File: config.mk
export PLATFORM = asap7
export DESIGN_NAME = pwm_multi_flat
export DESIGN_NICKNAME = d
export VERILOG_FILES = /design/src/rtl/pwm_multi_if.sv /design/src/rtl/pwm_multi.sv /design/src/flat_wrapper.sv
export SDC_FILE = /design/constraint.sdc
export NUM_CORES = 1
export LEC_CHECK = 0
export BUFFER_PORTS_ARGS = -buffer_cell BUFx2_ASAP7_75t_R
export CORE_MARGIN = 1
export CORE_UTILIZATION = 30
export CORNER = BC
export DETAILED_ROUTE_END_ITERATION = 7
export GPL_ROUTABILITY_DRIVEN = 1
export PLACE_DENSITY = 0.47
export REMOVE_ABC_BUFFERS = 1
export SLEW_MARGIN = 20
export SYNTH_ARGS = -nofsm -noshare
export SYNTH_HDL_FRONTEND = slang
export SYNTH_SLANG_ARGS = --single-unit
File: constraint.sdc
# times in ps, capacitances in fF
create_clock -name clk -period 470 [get_ports clk]
set_input_delay 94 -clock clk [delete_from_list [all_inputs] [get_ports clk]]
set_output_delay 94 -clock clk [all_outputs]
set_load 0.5 [all_outputs]
File: src/rtl/pwm_multi_if.sv
// pwm_multi register bus: address, write data, write strobe and
// combinational readback shared by the CPU side and the peripheral.
interface pwm_multi_if;
    logic [3:0]  addr;
    logic [31:0] data_in;
    logic        write_en;
    logic [31:0] data_out;

    modport master (
        output addr,
        output data_in,
        output write_en,
        input  data_out
    );

    modport slave (
        input  addr,
        input  data_in,
        input  write_en,
        output data_out
    );
endinterface

File: src/rtl/pwm_multi.sv
// Multi-channel PWM: shared prescaled period counter, double-buffered
// period/compare registers swapped at wrap, per-channel polarity.
module pwm_multi #(
    parameter int CHANNELS      = 4,
    parameter int WIDTH         = 8,
    parameter int PRESCALE_BITS = 8
) (
    input  logic                clk,
    input  logic                rst,
    pwm_multi_if.slave          bus,
    output logic [CHANNELS-1:0] pwm_out,
    output logic                period_irq
);

    logic                     r_run;
    logic [PRESCALE_BITS-1:0] r_pre;
    logic [WIDTH-1:0]         r_period;
    logic                     r_flag;
    logic [CHANNELS-1:0]      r_pol;
    logic [WIDTH-1:0]         r_cmp     [CHANNELS];
    logic [WIDTH-1:0]         r_per_act;
    logic [WIDTH-1:0]         r_cmp_act [CHANNELS];
    logic [WIDTH-1:0]         r_cnt;
    logic [PRESCALE_BITS-1:0] r_psc;
    logic [CHANNELS-1:0]      r_pwm;

    logic        w_tick;
    logic        w_wrap;
    logic        w_load;
    logic        w_clr;
    logic [31:0] w_rdata;
    logic        w_unused_data;

    assign w_tick = r_run && (r_psc == r_pre);
    assign w_wrap = w_tick && (r_cnt == r_per_act);
    // Active copies track the buffers while stopped, so a start
    // begins with the current buffer values already in effect.
    assign w_load = !r_run || w_wrap;
    assign w_clr  = bus.write_en && (bus.addr == 4'd2) && bus.data_in[0];

    assign w_unused_data = ^bus.data_in;

    assign pwm_out    = r_pwm;
    assign period_irq = r_flag;

    // CPU-written buffer registers
    always_ff @(posedge clk) begin
        if (rst) begin
            r_run    <= 1'b0;
            r_pre    <= '0;
            r_period <= '0;
            r_pol    <= '0;
            for (int n = 0; n < CHANNELS; n++) r_cmp[n] <= '0;
        end else if (bus.write_en) begin
            case (bus.addr)
                4'd0: begin
                    r_run <= bus.data_in[0];
                    r_pre <= bus.data_in[PRESCALE_BITS+7:8];
                end
                4'd1: r_period <= bus.data_in[WIDTH-1:0];
                4'd3: r_pol    <= bus.data_in[CHANNELS-1:0];
                default: begin
                    for (int n = 0; n < CHANNELS; n++)
                        if (int'(bus.addr) == n + 4)
                            r_cmp[n] <= bus.data_in[WIDTH-1:0];
                end
            endcase
        end
    end

    // Sticky wrap flag; a wrap beats a same-cycle clear
    always_ff @(posedge clk) begin
        if (rst)         r_flag <= 1'b0;
        else if (w_wrap) r_flag <= 1'b1;
        else if (w_clr)  r_flag <= 1'b0;
    end

    // Prescaler and period counter, held at zero while stopped
    always_ff @(posedge clk) begin
        if (rst || !r_run) begin
            r_psc <= '0;
            r_cnt <= '0;
        end else if (w_tick) begin
            r_psc <= '0;
            r_cnt <= w_wrap ? '0 : r_cnt + 1'b1;
        end else begin
            r_psc <= r_psc + 1'b1;
        end
    end

    // Active period/compare load from buffers
    always_ff @(posedge clk) begin
        if (rst) begin
            r_per_act <= '0;
            for (int n = 0; n < CHANNELS; n++) r_cmp_act[n] <= '0;
        end else if (w_load) begin
            r_per_act <= r_period;
            for (int n = 0; n < CHANNELS; n++) r_cmp_act[n] <= r_cmp[n];
        end
    end

    // Registered compare outputs with polarity
    always_ff @(posedge clk) begin
        if (rst) begin
            r_pwm <= '0;
        end else begin
            for (int n = 0; n < CHANNELS; n++)
                r_pwm[n] <= r_run ? ((r_cnt < r_cmp_act[n]) ^ r_pol[n])
                                  : r_pol[n];
        end
    end

    // Combinational register readback
    always_comb begin
        w_rdata = '0;
        case (bus.addr)
            4'd0: begin
                w_rdata[0]                   = r_run;
                w_rdata[PRESCALE_BITS+7:8]   = r_pre;
            end
            4'd1: w_rdata[WIDTH-1:0]    = r_period;
            4'd2: w_rdata[0]            = r_flag;
            4'd3: w_rdata[CHANNELS-1:0] = r_pol;
            default: begin
                for (int n = 0; n < CHANNELS; n++)
                    if (int'(bus.addr) == n + 4)
                        w_rdata[WIDTH-1:0] = r_cmp[n];
            end
        endcase
    end

    assign bus.data_out = w_rdata;

endmodule

File: src/flat_wrapper.sv
// flat-port wrapper written by rule: the top's interface ports become plain ports
module pwm_multi_flat 
#(
    parameter int CHANNELS      = 4,
    parameter int WIDTH         = 8,
    parameter int PRESCALE_BITS = 8
)
  (clk, rst, pwm_out, period_irq, bus_addr, bus_data_in, bus_write_en, bus_data_out);
  pwm_multi_if bus_i ();
  input  logic clk;
  input  logic rst;
  output logic [CHANNELS-1:0] pwm_out;
  output logic period_irq;
  input wire logic [$bits(bus_i.addr)-1:0] bus_addr;
  input wire logic [$bits(bus_i.data_in)-1:0] bus_data_in;
  input wire logic [$bits(bus_i.write_en)-1:0] bus_write_en;
  output wire logic [$bits(bus_i.data_out)-1:0] bus_data_out;
  assign bus_i.addr = bus_addr;
  assign bus_i.data_in = bus_data_in;
  assign bus_i.write_en = bus_write_en;
  assign bus_data_out = bus_i.data_out;
  pwm_multi #(.CHANNELS(CHANNELS), .WIDTH(WIDTH), .PRESCALE_BITS(PRESCALE_BITS)) u_core (.clk(clk), .rst(rst), .bus(bus_i), .pwm_out(pwm_out), .period_irq(period_irq));
endmodule
### After elaboration in Yosys (flattened, before gate mapping)

Memories as Yosys holds them, arrays and structs flattened.
Index checks and enable logic that the tools add are counted.
Widths: inputs -> output; s select.

| word-level totals | value |
|---|---|
| register bits after elaboration | 50 |
| memory bits (writable) | 64 |
| bits of input ports | 39 |
| memories | 2 |

| operators by class | value |
|---|---|
| add/subtract/negate cells | 2 |
| magnitude comparators | 4 |
| equal/unequal tests | 9 |
| mux-type cells | 48 |
| bitwise gates (word level) | 12 |
| reduce and logical (&&, ||, !) cells | 16 |

Memory list:

| name | depth | width | rd ports | clocked after Yosys merged registers in | write ports | line | text |
|---|---|---|---|---|---|---|---|
| u_core.r_cmp | 4 | 8 | 4 | 0 | 4 | pwm_multi.sv:20 | `logic [WIDTH-1:0] r_cmp [CHANNELS];` |
| u_core.r_cmp_act | 4 | 8 | 4 | 0 | 4 | pwm_multi.sv:22 | `logic [WIDTH-1:0] r_cmp_act [CHANNELS];` |

Operator list:

| operator | number |
|---|---|
| $mux 8 | 14 |
| $lt 8x8->1 | 4 |
| $mux 1 | 31 |
| $add 8x1->8 const B | 2 |
| $eq 4x4->1 const B | 4 |
| $eq 8x8->1 | 2 |
| $pmux 3 s3 | 1 |
| $eq 4x2->1 const B | 2 |
| $or 1x1->1 | 8 |
| $pmux 4 s2 | 1 |
| $reduce_and 2->1 | 3 |
| $reduce_or 3->1 | 2 |
| $eq 4x1->1 const B | 1 |
| $logic_and 1x1->1 | 4 |
| $logic_not 4->1 | 1 |
| $pmux 1 s4 | 1 |
| $reduce_or 2->1 | 2 |
| $xor 1x1->1 | 4 |
| $logic_or 1x1->1 | 2 |
| $reduce_bool 2->1 | 1 |
| $logic_not 1->1 | 1 |

### Logic depth before layout (Yosys ltp)

Gate-level depths: netlist of the first run.

| logic depth | value |
|---|---|
| depth after elaboration | 8 |
| mapped depth | 9 |

### Worst setup path before layout of the first run

Ideal clock, no wire load.

| path | value |
|---|---|
| path type | input -> output |
| start | input port bus_addr[0] |
| end | output port bus_data_out[0] |
| data arrival time | 217.0 ps |
| required time | 376.0 ps |
| setup slack | 159.0 ps |
| cell stages on the path | 7 |
| path buffers | 2 |
| cells stage by stage | BUFx2 > INVx1 > OR4x1 > BUFx3 > OA222x2 > INVx1 > OR3x1 |

| between the ends | value |
|---|---|
| cells in the longest elaborated chain, start to end | 6 |

Ends and longest elaborated chain:

| element | line | text |
|---|---|---|
| from (decl) | flat_wrapper.sv:14 | `input wire logic [$bits(bus_i.addr)-1:0] bus_addr;` |
| $eq 4x4->1 | pwm_multi.sv:126 | `if (int'(bus.addr) == n + 4)` |
| $mux 8 (4 in series) | pwm_multi.sv:126 |  |
| $pmux 1 s4 * | pwm_multi.sv:116 | `case (bus.addr)` |
| to (decl) | flat_wrapper.sv:17 | `output wire logic [$bits(bus_i.data_out)-1:0] bus_data_out;` |

Every way passes the cells marked *; elsewhere a longest branch is shown, timed or not.

### Worst setup path in the final report of the first run

Same ends and word-level chain as after synthesis.

==> results of run 1 <==
## critical path, delay by kind of cell
| kind | cells | cell delay, ps |
|---|---|---|
| compound gates | 1 | 44 |
| simple gates | 2 | 71 |
| buf+inv | 4 | 62 |
## path summary, 6_finish.rpt
path	start	end	slack (ps)	cells past startpoint
setup / recovery	bus_addr[0]	bus_data_out[0]	103	7
hold / removal	u_core.r_cmp_act[3][0]	u_core.r_cmp_act[3][0]	37	1
setup reg to reg	u_core.r_cnt[6]	u_core.r_cmp_act[1][1]	131	6
hold reg to reg	u_core.r_cmp_act[3][0]	u_core.r_cmp_act[3][0]	37	1
## cells in the final DEF (no fill, tap or decap), drive strengths merged, types with 4 or more instances in the layout
cell type / synthesis / final
AO21: 9 / 9
INV: 36 / 46
OA22: 9 / 9
OA21: 36 / 36
AOI21: 4 / 4
AOI22: 6 / 6
AND3: 13 / 13
BUF: 58 / 66
OAI22: 54 / 54
OR4: 11 / 11
OR2: 4 / 4
AND4: 4 / 4
AO22: 8 / 8
NAND2: 30 / 30
TIELO: 1 / 16
OA211: 26 / 26
DFFHQN: 114 / 114
XOR2: 19 / 19
NOR2: 19 / 19
OAI21: 38 / 38
XNOR2: 15 / 15
AND2: 11 / 11
OA222: 6 / 6
OR3: 25 / 25
## registers in the layout (all words and copies together) (netlist names)
signal	flops
u_core.period_irq	1
u_core.pwm_out	4
u_core.r_cmp	32
u_core.r_cmp_act	32
u_core.r_cnt	8
u_core.r_per_act	8
u_core.r_period	8
u_core.r_pol	4
u_core.r_pre	8
u_core.r_psc	8
u_core.r_run	1
## cell families after synthesis
logic type	after synthesis	share of synthesized area (%)
other	1	0.0528
adders and majority gates	2	0.317
DFF	114	40.1
xor gates and xnor gates	34	6.58
buffers and inverters	94	8.56
and+or+nand+nor	122	13.4
AOI/OAI and AO/OA	202	31.0
## power by group
group	switching (mW)	leakage, nW	total, mW	internal [mW]
clock network	0.184	5.68	0.504	0.321
registers	0.00827	18.8	0.384	0.376
logic	0.0293	32.0	0.0501	0.0207
## layout make-up
class | instances | area (um^2)
flip-flops and latches | 114 | 33.2
clock buffers | 22 | 5.03
repair buffers | 44 | 3.22
well taps | 122 | 3.56
clock inverters | 10 | 0.991
inverters | 36 | 1.57
fillers | 1252 | 182
tie cells | 16 | 0.700
multi-input cells | 360 | 42.6
## synthesized netlist by cell type (2+ instances only)
cell type,count,area (um^2)
DFFHQNx1,114,33.2
OAI22x1,54,7.87
BUFx2,41,2.99
OAI21x1,38,4.43
INVx1,36,1.57
OA21x2,36,3.67
NAND2x1,30,2.62
OA211x2,26,3.03
OR3x1,24,2.10
NOR2x1,19,1.66
XOR2x2,19,3.05
XNOR2x2,15,2.41
AND3x1,13,1.14
AND2x2,11,0.962
OR4x1,11,1.12
AO21x1,9,0.787
OA22x2,9,1.31
AO22x1,8,1.05
AOI22x1,6,0.875
BUFx3,6,0.525
OA222x2,6,1.05
BUFx6f,5,0.729
AND4x1,4,0.408
AOI21x1,4,0.467
BUFx12f,4,1.05
OR2x2,4,0.350
AO221x1,2,0.292
AO31x2,2,0.467
BUFx4f,2,0.233
MAJx2,2,0.262
NOR3x1,2,0.321
OR5x1,2,0.233
## per-layer routing
layer  GRT usage (%)  vias up
M6                 0        0
M5              1.96        0
M7                 0        -
M3              12.9      249
M2              16.8     3051
M1                 -     2061
M4              1.80       50
==> flow_summary.toml, run 1 <==
[sta]
layout_setup_ws_ps = 103
drv_slew = 0
skew_ps = 4.84
fin_hold_ws_ps = 36.5
rsz0062_at_grt = "no"
finalCritPeriodShare_pct = 78.0
tightest_slew_ps = 262
max_freq_ghz = 2.73
fin_crit_ps = 367
finalSetupViolCount = 0
hold_viol = 0
slew_headroom_pct = 18.2
fin_tns_setup_ps = 0

[drt]
routed.top_layer = "M5"
drt_iter0_drc = 183
ant_nets = 0
vias = 5411
routedWlPerCell_um = 2.67
wl_m4_um = 116
drt_wl_total_um = 1930
drt-vias-per-instance = 7.47
m3_length_um = 901
wirelength_m2_um = 862
drc = 0
dr.pass1.iters = 4

[placement]
gp_congestion = 0.567
port_buffers = 43
dp_cells = 692
post-place-ws_ps = 105
dpl-instance-area_um2 = 84.9
hpwlAfterDp_um = 1360

[global_routing]
grt_pass1_wl_um = 2890
globalRoute.totalOverflow = 0
track_usage_pct = 6.82
grt_pass1_vias = 5039
grt_max_degree = 48

[floorplan]
chipWidth_um = 18.6
core_um2 = 273
die_h_um = 18.6
rows = 61
die-area_um2 = 347
initial_utilization_pct = 30.4
pin_count = 76

[power]
p_total_uw = 938
powerDensity_nw_per_um2 = 10300
leakagePower_nw = 56.4
ir_drop_mv = 2.52

[yosys]
seq_area_frac_synth_pct = 40.1
synth.ff_latch_count = 114
synthArstFlopShare_pct = 0
ys_warn_count = 1
netlist_area_um2 = 82.9
postSynthCellCount = 569
syn_avg_cell_area_um2 = 0.146
ys.flop_type = "DFFHQNx1"
yosysUniqueCellTypes = 37

[cts]
cts_setup_buffers = 0
cts_max_level = 4
cts_buffers = 17
insertion_delay_ps = 63
clock_sinks = 114
cts_hold_buf = 0
cts_buffer_depth = 2
cts_resized = 0
cts_tree = "done"
cts_root_buf = "BUFx4"
clkTransAtPathRegs_ps = 11

[critical_path]
cp_slowest_stage_delay_ps = 50
crit_arrival_ps = 273
crit_type = "input pin to primary output"
path_max_fanout = 9
end_kind = "primary output"
slowest_stage = "OR4x1"
critPathLaunchType = "input pin"
crit_chain = "BUFx2 -> INVx1 -> OR4x1 -> OA222x2 -> INVx1 -> OR3x1 -> BUFx2"
worstPathRequired_ps = 376

[finish]
antennaDiodeCount = 0
final_nets = 628
layout-drive-gt1-share_pct = 34.9
fin_cells = 724
synthToLayoutAreaGrowth_pct = 9.66
final_core_utilization_pct = 33.3
final_area_um2 = 90.9

[worst_hold_path]
hp-class = "flop to flop"

[outcome]
status = "complete, no violations"

[run]
cap_violations = 0
Power figures use the tool's default switching activity.
==> run 2: changes to the inputs <==
- clock period: 470 -> 352 ps (I/O delays scaled with it)
==> run 2 against run 1 <==
  * Power rose by 38%
  * Core utilization up 0.50 points
  * Flip-flop and latch count is the same
  * Worst setup slack worse by 57 ps
==> flow_summary.toml, run 2 (synthesis gave the netlist of run 1 again) <==
[finish]
fin_cells = 733
n_fill_cell = 1246
multi_input_area_um2 = 42.6
synthToLayoutAreaGrowth_pct = 11.3
antennaDiodeCount = 0
final_area_um2 = 92.3
reg_top3 = "u_core.r_cmp x32, u_core.r_cmp_act x32"
seq_area_um2 = 33.2
final_nets = 637
final_cell_mix = "DFFHQNx1, OAI22x1, BUFx2"
layout-drive-gt1-share_pct = 35.8
final_core_utilization_pct = 33.8
final_common_cell = "DFFHQNx1"

[sta]
skew_ps = 4.57
finalSetupViolCount = 0
fin_hold_ws_ps = 27.0
max_freq_ghz = 3.27
slew_headroom_pct = 58.8
tightest_slew_ps = 132
fin_crit_ps = 306
layout_setup_ws_ps = 45.8
hold_viol = 0
drv_slew = 0
fin_tns_setup_ps = 0
rsz0062_at_grt = "no"
finalCritPeriodShare_pct = 87.0

[global_routing]
grt_max_degree = 48
grt_pass1_vias = 5058
track_usage_pct = 6.83
grt_pass1_wl_um = 2890
globalRoute.totalOverflow = 0

[cts]
insertion_delay_ps = 62
cts_root_buf = "BUFx4"
cts_hold_buf = 0
cts_tree = "done"
clkTransAtPathRegs_ps = 12
cts_setup_buffers = 0
clock_sinks = 114
cts_buffers = 17
cts_resized = 0
cts_max_level = 4
cts_buffer_depth = 2

[worst_hold_path]
hp-class = "input pin to flop"
min_delay_path_depth = 2
hold_start = "bus_data_in[5]"

[power]
p_seq_share_pct = 39.5
p_clk_share_pct = 55.3
swShare_pct = 21.8
pwr-share-comb_pct = 5.2
p_total_mw = 1.30
leakagePower_nw = 58.5
powerDensity_nw_per_um2 = 14100
power_switching_uw = 283
cellInternalPower_mw = 1.02
ir_drop_mv = 5.18

[critical_path]
reg2regPathDepth = 7
crit_chain = "BUFx2 -> INVx1 -> NAND2x1 -> OR3x1 -> OA222x2 -> INVx1 -> OR3x1 -> BUFx2"
critPathLaunchType = "input pin"
path_depth = 8
cp_slowest_stage_delay_ps = 45
r2r_start = "u_core.r_cnt[6]"
path_buf_inv = 4
crit_type = "input pin to primary output"
end_kind = "primary output"
slowest_stage = "OR3x1"
worstPathRequired_ps = 282
path_max_fanout = 8
crit_arrival_ps = 236
crit_family = "simple AND/OR/NAND/NOR gates"
crit_start = "bus_addr[3]"

[drt]
ant_nets = 0
drt_wl_total_um = 1930
routedWlPerCell_um = 2.63
vias = 5603
drt_iter0_drc = 134
drc = 0
dr.pass1.iters = 4
drt-vias-per-instance = 7.64

[floorplan]
core_um2 = 273
initial_utilization_pct = 30.4
die_h_um = 18.6
chipWidth_um = 18.6
pin_count = 76
rows = 61
die-area_um2 = 347

[outcome]
status = "complete, no violations"

[placement]
dp_cells = 701
gp_congestion = 0.564
dpl-instance-area_um2 = 85.8
hpwlAfterDp_um = 1390
post-place-ws_ps = 48.8
port_buffers = 43

[run]
cap_violations = 0
## run 2: final timing paths
kind | endpoint | slack [ps]
worst min register to register | u_core.r_cmp_act[2][0] | 36
worst max register to register | u_core.r_cmp_act[0][4] | 76
worst min-delay path | u_core.r_cmp[1][5] | 27
worst max-delay path | bus_data_out[0] | 46
## run 2: power by group through the flow
stage | combinational, mW | sequential, mW | clock (mW)
after floorplan | 0.0443 | 0.526 | 0
after global placement | 0.0676 | 0.527 | 0
after detailed placement | 0.0679 | 0.527 | 0
after CTS | 0.0681 | 0.513 | 0.722
after global routing | 0.0716 | 0.513 | 0.737
final | 0.0679 | 0.513 | 0.718
## run 2: worst register-to-register path, stage by stage, from the launching register on
cell	delay, ps
DFFHQNx1	61
XOR2x2	30
OR4x1	25
OR5x1	27
OR3x2	33
AO21x2	22
BUFx3	29
OAI22x1	36
## run 2: final cells by class
cell class | count | area share, %
Timing Repair Buffer | 53 | 4.53
Tie cell | 16 | 0.758
Tap cell | 122 | 3.86
Inverter | 36 | 1.71
Sequential cell | 114 | 36.0
Clock inverter | 6 | 0.585
Clock buffer | 26 | 6.38
Multi-Input combinational cell | 360 | 46.2
## run 2: metal layers
| layer | up-vias | GRT usage, % | routed length, um |
|---|---|---|---|
| M3 | 276 | 13.0 | 894 |
| M7 | - | 0 | 0 |
| M6 | 0 | 0 | 0 |
| M1 | 2079 | - | - |
| M5 | 0 | 1.91 | 51 |
| M4 | 46 | 2.27 | 142 |
| M2 | 3202 | 16.3 | 842 |
==> run 3: changes to the inputs <==
- CORE_MARGIN: 1 -> 3
- GPL_ROUTABILITY_DRIVEN: 1 -> 0
==> run 3 against run 2 <==
  * Power decreased by 3.9%
  * Register-to-register slack got worse by 37 ps
  * Flip-flop and latch count unchanged
  * Sequential share of layout area increased by 0.063 points
  * Final area decreased by 0.17%
  * Routed wire length increased by 7.8%
  * Clock power decreased by 7.2%
  * Critical endpoint is now u_core.r_per_act[6]
  * Worst setup slack got worse by 6.8 ps
  * Fmax decreased by 2.2%
  * Global-route usage decreased by 1.9 points
==> flow_summary.toml, run 3 (synthesis gave the netlist of run 1 again) <==
[outcome]
status = "complete, no violations"

[drt]
vias = 5537
drt_wl_total_um = 2080
routedWlPerCell_um = 2.85
drt_iter0_drc = 109
dr.pass1.iters = 3
drc = 0
ant_nets = 0
drt-vias-per-instance = 7.57

[power]
ir_drop_mv = 4.06
leakagePower_nw = 57.9
powerDensity_nw_per_um2 = 13500
p_total_mw = 1.25

[run]
cap_violations = 0

[floorplan]
rows = 60
die_h_um = 22.6
core_um2 = 269
pin_count = 76
initial_utilization_pct = 30.9
chipWidth_um = 22.6
die-area_um2 = 512

[critical_path]
critPathLaunchType = "flop"
crit_arrival_ps = 359
slowest_stage = "DFFHQNx1"
path_max_fanout = 40
cp_slowest_stage_delay_ps = 61
worstPathRequired_ps = 398
crit_chain = "XOR2x2 -> OR4x1 -> OR5x1 -> OR3x2 -> AO21x2 -> BUFx6f -> OAI22x1"
crit_type = "flop to flop"
end_kind = "flop"

[sta]
hold_viol = 0
fin_hold_ws_ps = 27.5
fin_crit_ps = 313
rsz0062_at_grt = "no"
max_freq_ghz = 3.20
layout_setup_ws_ps = 39.1
fin_tns_setup_ps = 0
finalSetupViolCount = 0
drv_slew = 0
finalCritPeriodShare_pct = 88.9
tightest_slew_ps = 186
skew_ps = 3.74
slew_headroom_pct = 41.7

[cts]
clkTransAtPathRegs_ps = 12
cts_setup_buffers = 0
cts_hold_buf = 0
clock_sinks = 114
cts_buffers = 17
insertion_delay_ps = 62
cts_max_level = 4
cts_root_buf = "BUFx4"
cts_resized = 0
cts_buffer_depth = 2
cts_tree = "done"

[global_routing]
grt_pass1_vias = 4953
globalRoute.totalOverflow = 0
grt_max_degree = 41
track_usage_pct = 4.89
grt_pass1_wl_um = 3050

[placement]
port_buffers = 43
hpwlAfterDp_um = 1550
dpl-instance-area_um2 = 85.8
post-place-ws_ps = 47.8
dp_cells = 699

[finish]
synthToLayoutAreaGrowth_pct = 11.1
layout-drive-gt1-share_pct = 35.8
final_common_cell = "DFFHQNx1"
fin_cells = 731
reg_top3 = "u_core.r_cmp x32, u_core.r_cmp_act x32"
final_area_um2 = 92.1
n_fill_cell = 1251
antennaDiodeCount = 0
final_cell_mix = "DFFHQNx1, OAI22x1, BUFx2"
final_nets = 637
final_core_utilization_pct = 34.3

[worst_hold_path]
hp-class = "input pin to flop"
run 3: changes by cell type in the layout (fill, tap and decap cells not counted), sizes merged:
cell     before  now
INV          42   44
CKINVDC       0    2
BUF          79   75
run 3: final timing paths:
kind                          startpoint                endpoint  slack (ps)  cells past startpoint
setup / recovery         u_core.r_cnt[6]     u_core.r_per_act[6]          39                      7
hold / removal            bus_data_in[6]      u_core.r_cmp[0][6]          27                      2
setup reg to reg         u_core.r_cnt[6]     u_core.r_per_act[6]          39                      7
hold reg to reg   u_core.r_cmp_act[2][0]  u_core.r_cmp_act[2][0]          36                      1
run 3: final cells by class:
class | instances | area (um^2) | area share (%)
timing repair buffer | 53 | 4.18 | 4.54
tap | 120 | 3.50 | 3.80
clock buffer | 22 | 4.94 | 5.37
clock inverter | 10 | 1.39 | 1.50
multi-input combinational | 360 | 42.6 | 46.2
inverter | 36 | 1.57 | 1.71
sequential | 114 | 33.2 | 36.1
tie | 16 | 0.700 | 0.760
run 3: per-layer routing:
| layer | vias up | share of wire (%) | wire length, um | GRT usage, % |
|---|---|---|---|---|
| M1 | 2079 | - | - | - |
| M2 | 3138 | 41 | 851 | 10.8 |
| M3 | 256 | 47 | 969 | 9.23 |
| M4 | 64 | 8.3 | 172 | 1.96 |
| M5 | 0 | 4.3 | 89 | 1.84 |
| M6 | 0 | 0 | 0 | 0 |
| M7 | - | 0 | 0 | 0 |
run 3: worst max-delay path: cells and delay by family (launching register included):
kind	cells	cell delay [ps]
buf+inv	1	18
xor+xnor	1	28
compound gates	2	48
flops	1	61
simple gates	3	83
run 3: power by group:
group	internal (mW)	switching, mW	total (mW)
logic	0.0282	0.0402	0.0685
clock network	0.421	0.246	0.666
registers	0.501	0.0109	0.512
